File: src/rtl/ucode_sequencer_if.sv
// Bus between the micro-sequencer, the instruction register and the external microcode ROM.
// The master side is the sequencer, which drives the ROM address and status flags.
interface ucode_sequencer_if #(
    parameter int IW  = 16,
    parameter int UAW = 8,
    parameter int UW  = 40
);
    logic [IW-1:0]  instr;
    logic [UW-1:0]  uword;
    logic           mem_ready;
    logic           resume;
    logic [UAW-1:0] uaddr;
    logic [3:0]     state;
    logic           mphase;
    logic           stall;
    logic           halted;

    modport master (
        input  instr, uword, mem_ready, resume,
        output uaddr, state, mphase, stall, halted
    );

    modport slave (
        output instr, uword, mem_ready, resume,
        input  uaddr, state, mphase, stall, halted
    );
endinterface

File: src/rtl/ucode_sequencer.sv
// Machine-cycle sequencer and micro-ROM address generator with wait-state stalling and halt/resume.
// Define UCODE_SEQ_PERF_EN to add the retired_cnt / stall_cnt performance counters.
module ucode_sequencer #(
    parameter int              IW         = 16,
    parameter int              OPW        = 6,
    parameter int              UAW        = 8,
    parameter int              UW         = 40,
    parameter int              FETCH_ADDR = 2,
    parameter int              IDLE_ADDR  = 3,
    parameter int              READ_BASE  = 64,
    parameter int              EXEC_BASE  = 128,
    parameter logic [IW-1:0]   HALT_WORD  = 16'hfe00
) (
    input  logic                clk,
    input  logic                reset,
    ucode_sequencer_if.master   bus
`ifdef UCODE_SEQ_PERF_EN
    ,
    output logic [31:0]         retired_cnt,
    output logic [31:0]         stall_cnt
`endif
);

    typedef enum logic [3:0] {
        S_IDLE    = 4'd0,
        S_FETCH   = 4'd1,
        S_FETCHM  = 4'd2,
        S_DECODE  = 4'd3,
        S_DECODEM = 4'd4,
        S_READ    = 4'd5,
        S_READM   = 4'd6,
        S_EXEC    = 4'd7,
        S_EXECM   = 4'd8,
        S_HALT    = 4'd9
    } state_t;

    state_t         cur;
    state_t         nxt;
    logic [OPW-1:0] opcode;
    logic [31:0]    addr_wide;
    logic [1:0]     skip;
    logic           memwait;
    logic           mphase;
    logic           stall;
    logic           unused_bits;

    assign skip    = bus.uword[4:3];
    assign memwait = bus.uword[2];

    always_ff @(posedge clk or negedge reset) begin
        if (!reset) begin
            cur <= S_IDLE;
        end else begin
            cur <= nxt;
        end
    end

    // Short opcodes live in the two bits below the format flag; long ones take OPW bits.
    always_comb begin
        opcode = '0;
        if (!bus.instr[IW-1]) begin
            opcode = {{(OPW-2){1'b0}}, bus.instr[IW-2:IW-3]};
        end else begin
            opcode = bus.instr[IW-2:IW-1-OPW];
        end
    end

    always_comb begin
        addr_wide = 32'(IDLE_ADDR);
        case (cur)
            S_FETCH, S_FETCHM:   addr_wide = 32'(FETCH_ADDR);
            S_DECODE, S_DECODEM: addr_wide = 32'(opcode);
            S_READ, S_READM:     addr_wide = 32'(opcode) + 32'(READ_BASE);
            S_EXEC, S_EXECM:     addr_wide = 32'(opcode) + 32'(EXEC_BASE);
            default:             addr_wide = 32'(IDLE_ADDR);
        endcase
    end

    assign mphase = (cur == S_FETCHM) || (cur == S_DECODEM) ||
                    (cur == S_READM)  || (cur == S_EXECM);
    assign stall  = mphase && memwait && !bus.mem_ready;

    // A stalled M phase simply keeps its state, which also freezes uaddr.
    always_comb begin
        nxt = cur;
        if (stall) begin
            nxt = cur;
        end else begin
            case (cur)
                S_IDLE:    nxt = S_FETCH;
                S_FETCH:   nxt = S_FETCHM;
                S_FETCHM:  nxt = S_DECODE;
                S_DECODE:  nxt = (bus.instr == HALT_WORD) ? S_HALT : S_DECODEM;
                S_DECODEM: begin
                    case (skip)
                        2'd0:    nxt = S_READ;
                        2'd1:    nxt = S_EXEC;
                        default: nxt = S_FETCH;
                    endcase
                end
                S_READ:    nxt = S_READM;
                S_READM:   nxt = S_EXEC;
                S_EXEC:    nxt = S_EXECM;
                S_EXECM:   nxt = S_FETCH;
                S_HALT:    nxt = bus.resume ? S_FETCH : S_HALT;
                default:   nxt = S_FETCH;
            endcase
        end
    end

    assign bus.uaddr  = addr_wide[UAW-1:0];
    assign bus.state  = cur;
    assign bus.mphase = mphase;
    assign bus.stall  = stall;
    assign bus.halted = (cur == S_HALT);

    assign unused_bits = ^{bus.uword[UW-1:5], bus.uword[1:0], addr_wide[31:UAW]};

`ifdef UCODE_SEQ_PERF_EN
    // Counters freeze in HALT, but the resume edge out of HALT still retires.
    always_ff @(posedge clk or negedge reset) begin
        if (!reset) begin
            retired_cnt <= '0;
            stall_cnt   <= '0;
        end else if (cur == S_HALT) begin
            if (bus.resume) begin
                retired_cnt <= retired_cnt + 32'd1;
            end
        end else begin
            if (stall) begin
                stall_cnt <= stall_cnt + 32'd1;
            end
            if ((nxt == S_FETCH) && ((cur == S_EXECM) || (cur == S_DECODEM))) begin
                retired_cnt <= retired_cnt + 32'd1;
            end
        end
    end
`endif

endmodule

File: src/flat_wrapper.sv
// flat-port wrapper written by rule: the top's interface ports become plain ports
module ucode_sequencer_flat 
#(
    parameter int              IW         = 16,
    parameter int              OPW        = 6,
    parameter int              UAW        = 8,
    parameter int              UW         = 40,
    parameter int              FETCH_ADDR = 2,
    parameter int              IDLE_ADDR  = 3,
    parameter int              READ_BASE  = 64,
    parameter int              EXEC_BASE  = 128,
    parameter logic [IW-1:0]   HALT_WORD  = 16'hfe00
)
  (clk, reset, bus_instr, bus_uword, bus_mem_ready, bus_resume, bus_uaddr, bus_state, bus_mphase, bus_stall, bus_halted);
  ucode_sequencer_if #(.IW(IW), .UAW(UAW), .UW(UW)) bus_i ();
  input  logic clk;
  input  logic reset;
  input wire logic [$bits(bus_i.instr)-1:0] bus_instr;
  input wire logic [$bits(bus_i.uword)-1:0] bus_uword;
  input wire logic [$bits(bus_i.mem_ready)-1:0] bus_mem_ready;
  input wire logic [$bits(bus_i.resume)-1:0] bus_resume;
  output wire logic [$bits(bus_i.uaddr)-1:0] bus_uaddr;
  output wire logic [$bits(bus_i.state)-1:0] bus_state;
  output wire logic [$bits(bus_i.mphase)-1:0] bus_mphase;
  output wire logic [$bits(bus_i.stall)-1:0] bus_stall;
  output wire logic [$bits(bus_i.halted)-1:0] bus_halted;
  assign bus_i.instr = bus_instr;
  assign bus_i.uword = bus_uword;
  assign bus_i.mem_ready = bus_mem_ready;
  assign bus_i.resume = bus_resume;
  assign bus_uaddr = bus_i.uaddr;
  assign bus_state = bus_i.state;
  assign bus_mphase = bus_i.mphase;
  assign bus_stall = bus_i.stall;
  assign bus_halted = bus_i.halted;
  ucode_sequencer #(.IW(IW), .OPW(OPW), .UAW(UAW), .UW(UW), .FETCH_ADDR(FETCH_ADDR), .IDLE_ADDR(IDLE_ADDR), .READ_BASE(READ_BASE), .EXEC_BASE(EXEC_BASE), .HALT_WORD(HALT_WORD)) u_core (.clk(clk), .reset(reset), .bus(bus_i));
endmodule
File: config.mk
export PLATFORM = asap7
export DESIGN_NAME = ucode_sequencer_flat
export DESIGN_NICKNAME = d
export VERILOG_FILES = /design/src/rtl/ucode_sequencer_if.sv /design/src/rtl/ucode_sequencer.sv /design/src/flat_wrapper.sv
export SDC_FILE = /design/constraint.sdc
export NUM_CORES = 1
export LEC_CHECK = 0
export ABC_CLOCK_PERIOD_IN_PS = 220
export BUFFER_PORTS_ARGS = -buffer_cell BUFx2_ASAP7_75t_R
export CAP_MARGIN = 20
export CORE_MARGIN = 0.5
export CORE_UTILIZATION = 35
export CORNER = BC
export DETAILED_ROUTE_END_ITERATION = 10
export GPL_ROUTABILITY_DRIVEN = 1
export PLACE_DENSITY_LB_ADDON = 0.08
export SYNTH_ARGS = -nofsm -noshare
export SYNTH_HDL_FRONTEND = slang
export SYNTH_SLANG_ARGS = --single-unit
File: constraint.sdc
# times in ps, capacitances in fF
create_clock -name clk -period 220 [get_ports clk]
set_input_delay 22 -clock clk [delete_from_list [all_inputs] [get_ports clk]]
set_output_delay 22 -clock clk [all_outputs]
set_load 3 [all_outputs]
==> flow_summary.json, run 1 <==
{
  "cp-end-kind": "output port",
  "final_common_cell": "BUFx2",
  "stdcell_count": 155,
  "rsz0062_at_grt": "false",
  "finalCritPeriodShare_pct": 96.9,
  "drt_iter0_drc": 27,
  "synth_xor_area_share_pct": 3.91,
  "slowest_delay_ps": 63,
  "switching_share_pct": 47.0,
  "gp_congestion": 0.483,
  "slew_headroom_pct": 81.4,
  "async_flop_share_pct": 100,
  "synth_flop_cell": "DFFASRHQNx1",
  "clock_skew_ps": 0.731,
  "synth_top_area_share_pct": 18.5,
  "yosysTopAreaCell": "DFFASRHQNx1",
  "hold_violations": 0,
  "grt_pass1_wl_um": 330,
  "synth_compound_area_share_pct": 19.6,
  "synthDistinctLibCells": 25,
  "yosysSeqAreaShare_pct": 18.5,
  "area_delta_synth_final_pct": 47.9,
  "final_cell_mix": "41 x BUFx2, 14 x INVx1, 8 x NAND2x1",
  "final_util_pct": 55.5,
  "finalNetCount": 183,
  "synth_adder_area_share_pct": 0,
  "power_frac_seq_pct": 16.5,
  "startpoint_type": "flop",
  "initial_core_util_pct": 37.6,
  "cap_violations": 0,
  "min_path_type": "primary input to async pin",
  "vias_per_cell": 5.41,
  "outcome": "finished clean",
  "postSynthAreaPerCell_um2": 0.104,
  "p_leak_nw": 6.80,
  "place_hpwl_um": 155,
  "setup_violations": 0,
  "wl_um": 183,
  "first_pass_iters": 2,
  "post-route-drc-count": 0,
  "cts_tree": "done",
  "dpl_cell_area_um2": 11.8,
  "tightest_slew_ps": 59.6,
  "ys_ff_latch": 4,
  "slew_viol_final": 0,
  "die-area_um2": 34.1,
  "ant_nets": 0,
  "crit_path_top_delay_cell": "DFFASRHQNx1",
  "p_int_mw": 0.230,
  "htree_levels": 1,
  "synth.area.top_cells": "DFFASRHQNx1 19%, NAND2x1 8.5%, INVx1 7.5%",
  "fin_crit_ps": 213,
  "setup_slack_ps": 6.85,
  "dpl.cell_count": 151,
  "fin_area_um2": 12.1,
  "pwr-share-comb_pct": 76.8,
  "clock.fmax_mhz": 4690,
  "die_y_um": 5.84,
  "io_pins": 75,
  "p_sw_mw": 0.204,
  "largest_reg_flops": 4,
  "num_rows": 17,
  "setup_tns_ps": 0,
  "numCtsBuffers": 3,
  "synth_comb_area_leader": "simple AND/OR/NAND/NOR gates",
  "whs_ps": 2.33,
  "cts_setup_buffers": 0,
  "fp.dieW_um": 5.84,
  "synth-simple-area-share_pct": 44.7,
  "cts.sink_count": 4,
  "path_cells": "NAND2x1 > AND3x1 > OAI21x1 > INVx3 > BUFx2",
  "clk_pin_slew_ps": 7,
  "finalPower_mw": 0.433,
  "core_um2": 21.8,
  "vdd_drop_max_mv": 9.29,
  "grt-ovfl-total": 0,
  "vias": 839,
  "powerDensity_mw_per_mm2": 35800,
  "path_max_fanout": 8,
  "cts-root-buf": "BUFx2",
  "gr-usage-all-layers_pct": 7.30,
  "dp_slack_ps": 34.8,
  "io_buffers": 37,
  "grt_max_degree": 14,
  "antenna_cells": 0,
  "crit_required_ps": 198,
  "syn_area_um2": 8.19,
  "clockPowerShare_pct": 6.6,
  "yosysWarnings": 1,
  "wl_per_cell_um": 1.18,
  "clock_latency_ps": 25,
  "drive_above_1_share_pct": 49.6,
  "clk_path_buf_depth": 2,
  "grt_pass1_vias": 899,
  "criticalPathCategory": "flop to output port",
  "synth_cells": 79,
  "cp_data_arrival_time_ps": 191
}
[synthesized netlist by cell type, drive strengths merged (2+ instances only)]
| master | n |
|---|---|
| NAND2 | 8 |
| OR4 | 4 |
| AO32 | 4 |
| OR5 | 3 |
| DFFASRHQN | 4 |
| NOR2 | 5 |
| AO21 | 3 |
| AND4 | 4 |
| AND2 | 6 |
| AND3 | 4 |
| INV | 15 |
| BUF | 4 |
| OAI21 | 2 |
| OR2 | 3 |
| OA21 | 3 |
[per-layer routing]
layer	vias to the layer above	GRT usage [%]	wire length, µm
M1	353	-	-
M2	413	16.0	74
M3	57	13.3	80
M4	16	5.07	21
M5	0	1.79	6
M6	0	0	0
M7	-	0	0
[power by group through the flow]
| stage | clock [mW] | sequential (mW) | combinational (mW) |
|---|---|---|---|
| floorplan | 0 | 0.0595 | 0.276 |
| global placement | 0 | 0.0722 | 0.333 |
| detailed placement | 0 | 0.0718 | 0.334 |
| CTS | 0.0289 | 0.0715 | 0.335 |
| global route | 0.0314 | 0.0732 | 0.347 |
| finish | 0.0288 | 0.0716 | 0.333 |
[cell families after synthesis]
group / after synthesis
compound gates: 14
xor+xnor: 2
buf+inv: 19
flops: 4
other cells: 1
simple gates: 39
[what timing repair did]
item / 4_1_cts / 5_1_grt
hold buffers: 1 / 0
endpoints found under the hold margin: 4 / 0
resized for setup: 0 / 0
[worst max-delay path: cells and delay by family (launching register included)]
kind	cells	cell delay (ps)
AND/OR/NAND/NOR	2	57
flip-flops	1	63
buffers and inverters	2	26
AO/OA/AOI/OAI	1	18
[final cells by class]
class / count / area [µm²]
tap: 34 / 0.991
clock buffer: 3 / 0.219
sequential: 4 / 1.52
fill: 148 / 9.70
tie: 4 / 0.175
inverter: 15 / 0.685
multi-input combinational: 55 / 5.58
timing repair buffer: 40 / 2.95
[worst paths after layout]
kind                                          start                   to  slack (ps)  cells past startpoint
min in group clk                         bus_resume  u_core.bus.state[3]          32                      4
worst max-delay path            u_core.bus.state[1]            bus_stall           7                      5
worst min register to register  u_core.bus.state[1]  u_core.bus.state[1]          55                      1
worst min-delay path                          reset  u_core.bus.state[3]           2                      2
worst max register to register  u_core.bus.state[1]  u_core.bus.state[3]          37                      5
max in group asynchronous                     reset  u_core.bus.state[1]         207                      2
No activity file was read; power rests on OpenSTA's default activity.
==> inputs of run 2 (changes only) <==
--- a/config.mk
+++ b/config.mk
@@ -8,12 +8,15 @@
 export ABC_CLOCK_PERIOD_IN_PS = 220
 export BUFFER_PORTS_ARGS = -buffer_cell BUFx2_ASAP7_75t_R
 export CAP_MARGIN = 20
+export CELL_PAD_IN_SITES_DETAIL_PLACEMENT = 1
+export CELL_PAD_IN_SITES_GLOBAL_PLACEMENT = 1
 export CORE_MARGIN = 0.5
-export CORE_UTILIZATION = 35
+export CORE_UTILIZATION = 22
 export CORNER = BC
 export DETAILED_ROUTE_END_ITERATION = 10
 export GPL_ROUTABILITY_DRIVEN = 1
 export PLACE_DENSITY_LB_ADDON = 0.08
+export REMOVE_ABC_BUFFERS = 1
 export SYNTH_ARGS = -nofsm -noshare
 export SYNTH_HDL_FRONTEND = slang
 export SYNTH_SLANG_ARGS = --single-unit
==> flow_summary.json, run 2 (synthesis gave the netlist of run 1 again) <==
{
  "outcome": "finished clean",
  "slew_viol_final": 0,
  "area_delta_synth_final_pct": 53.6,
  "startpoint_type": "flop",
  "slew_headroom_pct": 86.4,
  "criticalPathCategory": "flop to output port",
  "finalCritPeriodShare_pct": 93.0,
  "die-area_um2": 50.4,
  "cts.sink_count": 4,
  "hold_violations": 0,
  "cp.buffers_inverters": 2,
  "crit_required_ps": 198,
  "core_um2": 35.9,
  "wl_um": 216,
  "cap_violations": 0,
  "clock_latency_ps": 25,
  "fin_area_um2": 12.6,
  "min_path_type": "primary input to async pin",
  "grt_pass1_vias": 927,
  "largest_reg_flops": 4,
  "die_y_um": 7.10,
  "cp-end-kind": "output port",
  "clk_path_buf_depth": 2,
  "cp_top_family": "flip-flops",
  "rsz0062_at_grt": "false",
  "tightest_slew_ps": 43.7,
  "io_buffers": 37,
  "gp_congestion": 0.490,
  "crit_path_top_delay_cell": "DFFASRHQNx1",
  "path_depth": 5,
  "cp-endpoint": "bus_stall",
  "cts-root-buf": "BUFx2",
  "post-route-drc-count": 0,
  "r2r_slack_ps": 45,
  "cts_tree": "done",
  "clock_skew_ps": 1.20,
  "slowest_delay_ps": 56,
  "cp-startpoint": "u_core.bus.state[2]",
  "n_fill_cell": 247,
  "initial_core_util_pct": 22.8,
  "r2r_cells": 5,
  "drive_above_1_share_pct": 50.4,
  "io_pins": 75,
  "vias_per_cell": 5.09,
  "gr-usage-all-layers_pct": 5.50,
  "clk_pin_slew_ps": 8,
  "htree_levels": 1,
  "grt-ovfl-total": 0,
  "finalNetCount": 185,
  "path_max_fanout": 6,
  "grt_max_degree": 14,
  "vias": 850,
  "reg2reg_to": "u_core.bus.state[3]",
  "antenna_cells": 0,
  "final_common_cell": "BUFx2",
  "p_leak_nw": 6.94,
  "numCtsBuffers": 3,
  "final_cell_mix": "41 x BUFx2, 14 x INVx1, 8 x NAND2x1",
  "post_cts_resized": 0,
  "cp_data_arrival_time_ps": 183,
  "path_cells": "NAND2x1 > AND3x1 > OAI21x1 > INVx3 > BUFx2",
  "worstReg2RegStart": "u_core.bus.state[2]",
  "first_pass_iters": 2,
  "drt_iter0_drc": 15,
  "clock.fmax_mhz": 4890,
  "place_hpwl_um": 187,
  "wl_per_cell_um": 1.29,
  "grt_pass1_wl_um": 356,
  "fp.dieW_um": 7.10,
  "setup_tns_ps": 0,
  "setup_violations": 0,
  "powerDensity_mw_per_mm2": 35700,
  "ant_nets": 0,
  "num_rows": 22,
  "fin_crit_ps": 205,
  "dpl_cell_area_um2": 12.1,
  "vdd_drop_max_mv": 6.51
}
[run 2: changes by cell type in the layout (fill, tap and decap cells not counted)]
cell / previous run / this run
BUFx3: 2 / 4
[run 2: repair_timing]
| action | CTS | global route |
|---|---|---|
| endpoints found under the hold margin | 4 | 0 |
| hold buffers | 1 | 0 |
| setup buffers | 0 | 2 |
| endpoints found under the setup margin | 0 | 1 |
[run 2: how the worst min path moves through the flow]
stage / depth (start not counted) / to / slack (ps) / from
5_1_grt: 2 / u_core.bus.state[1] / 2 / reset
2_1_floorplan: 0 / u_core.bus.state[0] / 5 / reset
3_3_place_gp: 1 / u_core.bus.state[1] / 19 / reset
4_1_cts: 2 / u_core.bus.state[1] / 2 / reset
3_5_place_dp: 1 / u_core.bus.state[1] / 20 / reset
6_report: 2 / u_core.bus.state[3] / 2 / reset
[run 2: per-stage QoR]
| step | utilization [%] | cells | power (mW) | hold WS [ps] | setup slack, ps |
|---|---|---|---|---|---|
| global route | 35.0 | 167 | 0.468 | 1.61 | 8.32 |
| global placement | 33.7 | 161 | 0.412 | 19.0 | 33.9 |
| detailed placement | 33.7 | 161 | 0.412 | 20.1 | 33.0 |
| finish | 35.0 | 167 | 0.449 | 2.20 | 15.5 |
| CTS | 34.5 | 165 | 0.442 | 2.07 | 4.96 |
| floorplan | - | 78 | 0.319 | 5.10 | 21.9 |
[run 2: routing by layer]
metal	GRT usage, %	routed length [µm]
M5	1.52	9
M2	12.0	94
M6	0	0
M4	2.53	17
M7	0	0
M3	10.7	94
[run 2: report_power, final]
group | switching, mW | internal, mW
clock network | 0.0109 | 0.0179
logic | 0.178 | 0.173
registers | 0.0217 | 0.0478
[run 2: area by class of cell]
class / count / area [µm²] / area share [%]
sequential: 4 / 1.52 / 12.1
tap: 44 / 1.28 / 10.2
clock buffer: 3 / 0.219 / 1.74
multi-input combinational: 55 / 5.58 / 44.4
inverter: 15 / 0.685 / 5.45
timing repair buffer: 42 / 3.12 / 24.8
tie: 4 / 0.175 / 1.39
==> inputs of run 3 (changes only) <==
--- a/config.mk
+++ b/config.mk
@@ -10,6 +10,7 @@
 export CAP_MARGIN = 20
 export CELL_PAD_IN_SITES_DETAIL_PLACEMENT = 1
 export CELL_PAD_IN_SITES_GLOBAL_PLACEMENT = 1
+export CORE_ASPECT_RATIO = 1.1
 export CORE_MARGIN = 0.5
 export CORE_UTILIZATION = 22
 export CORNER = BC
==> flow_summary.json, run 3 (synthesis gave the netlist of run 1 again) <==
{
  "outcome": "finished clean",
  "antenna_cells": 0,
  "cts_tree": "done",
  "finalNetCount": 186,
  "worstReg2RegStart": "u_core.bus.state[1]",
  "finalCritPeriodShare_pct": 94.0,
  "crit_required_ps": 198,
  "pwr-share-comb_pct": 77.6,
  "switching_share_pct": 46.4,
  "numCtsBuffers": 3,
  "wl_um": 220,
  "setup_tns_ps": 0,
  "clk_pin_slew_ps": 7,
  "clock_skew_ps": 1.10,
  "drt_iter0_drc": 4,
  "clock_latency_ps": 25,
  "reg2reg_to": "u_core.bus.state[3]",
  "clock.fmax_mhz": 4840,
  "cts-root-buf": "BUFx2",
  "powerDensity_mw_per_mm2": 35600,
  "r2r_slack_ps": 43,
  "vdd_drop_max_mv": 14.0,
  "clockPowerShare_pct": 6.4,
  "cpMostUsedCell": "OA21x2",
  "setup_slack_ps": 13.3,
  "place_hpwl_um": 190,
  "gp_congestion": 0.472,
  "hold_violations": 0,
  "final_cell_mix": "41 x BUFx2, 14 x INVx1, 8 x NAND2x1",
  "wl_per_cell_um": 1.29,
  "ant_nets": 0,
  "slew_viol_final": 0,
  "tightest_slew_ps": 52.0,
  "p_leak_nw": 7.01,
  "cp-endpoint": "bus_uaddr[2]",
  "largest_reg_flops": 4,
  "path_cells": "NOR2x1 > OA21x2 > OA21x2 > AND2x2 > BUFx2",
  "gr-usage-all-layers_pct": 5.62,
  "grt_pass1_vias": 875,
  "htree_levels": 1,
  "vias": 890,
  "initial_core_util_pct": 22.8,
  "grt-ovfl-total": 0,
  "grt_pass1_wl_um": 347,
  "area_delta_synth_final_pct": 55.3,
  "post_cts_resized": 0,
  "crit_path_top_delay_cell": "DFFASRHQNx1",
  "first_pass_iters": 2,
  "startpoint_type": "flop",
  "post-route-drc-count": 0,
  "wl_m2_um": 87,
  "die_y_um": 7.40,
  "io_buffers": 37,
  "die-area_um2": 50.5,
  "dp_slack_ps": 33.8,
  "cap_violations": 0,
  "p_int_mw": 0.243,
  "drive_above_1_share_pct": 50.8,
  "setup_violations": 0,
  "fin_crit_ps": 207,
  "slew_headroom_pct": 83.7,
  "grt_max_degree": 14,
  "core_um2": 35.9,
  "fp.dieW_um": 6.82,
  "p_sw_mw": 0.210,
  "path_max_fanout": 7,
  "cp-end-kind": "output port",
  "cp_data_arrival_time_ps": 185,
  "cts.sink_count": 4,
  "finalPower_mw": 0.453,
  "clk_path_buf_depth": 2,
  "final_common_cell": "BUFx2",
  "dr_wl_m3_um": 103,
  "slowest_delay_ps": 59,
  "num_rows": 23,
  "power_frac_seq_pct": 16.0,
  "min_path_type": "primary input to async pin",
  "cp-startpoint": "u_core.bus.state[0]",
  "criticalPathCategory": "flop to output port",
  "vias_per_cell": 5.24,
  "m4_length_um": 16,
  "rsz0062_at_grt": "false",
  "io_pins": 75,
  "r2r_cells": 5
}
[run 3: cell count changes in the layout (fill, tap and decap cells not counted), sizes merged]
| cell | change |
|---|---|
| BUF | +1 |
[run 3: cell type report]
cell class | count | area (µm²)
inverters | 15 | 0.685
fillers | 274 | 23.2
repair buffers | 43 | 3.21
tie cells | 4 | 0.175
flip-flops and latches | 4 | 1.52
clock buffers | 3 | 0.219
well taps | 46 | 1.34
multi-input cells | 55 | 5.58
[run 3: power groups by stage]
stage	Sequential, mW	Combinational (mW)	Clock [mW]
after floorplan	0.0848	0.234	0
after global placement	0.0757	0.336	0
after detailed placement	0.0758	0.336	0
after CTS	0.0755	0.337	0.0289
after global routing	0.0740	0.368	0.0297
final	0.0725	0.351	0.0289
[run 3: worst max-delay path, delay by kind of cell (launching register included)]
family                 cells  cell delay [ps]
AND/OR/NAND/NOR            2               39
AO/OA/AOI/OAI              2               43
buffers and inverters      1               16
flip-flops                 1               59
[run 3: through the flow]
stage,std cells,util (%),cell area [µm²],hold WS (ps)
after floorplan,78,-,7.96,5.10
after global placement,163,33.9,12.2,19.8
after detailed placement,163,33.9,12.2,20.1
after CTS,167,34.7,12.5,2.17
after global routing,170,35.5,12.7,3.11
final,170,35.5,12.7,1.91
[run 3: metal layers]
layer  global-route usage (%)  share of wire, %  up-vias
M2                       12.4                40      449
M4                       1.58               7.3       23
M1                          -                 -      359
M6                          0                 0        0
M3                       10.7                47       59
M7                          0                 0        -
M5                       2.91               5.9        0
[run 3: worst min path at each step]
stage,end,slack (ps),depth (start not counted)
after global placement,u_core.bus.state[1],20,1
after global routing,u_core.bus.state[1],3,2
after CTS,u_core.bus.state[1],2,2
after detailed placement,u_core.bus.state[1],20,1
after floorplan,u_core.bus.state[0],5,0
final,u_core.bus.state[1],2,2
[run 3: what timing repair did]
| action | CTS | global route |
|---|---|---|
| hold buffers | 1 | 0 |
| setup endpoints to repair | 0 | 1 |
| endpoints found under the hold margin | 4 | 0 |
| setup buffers | 0 | 3 |
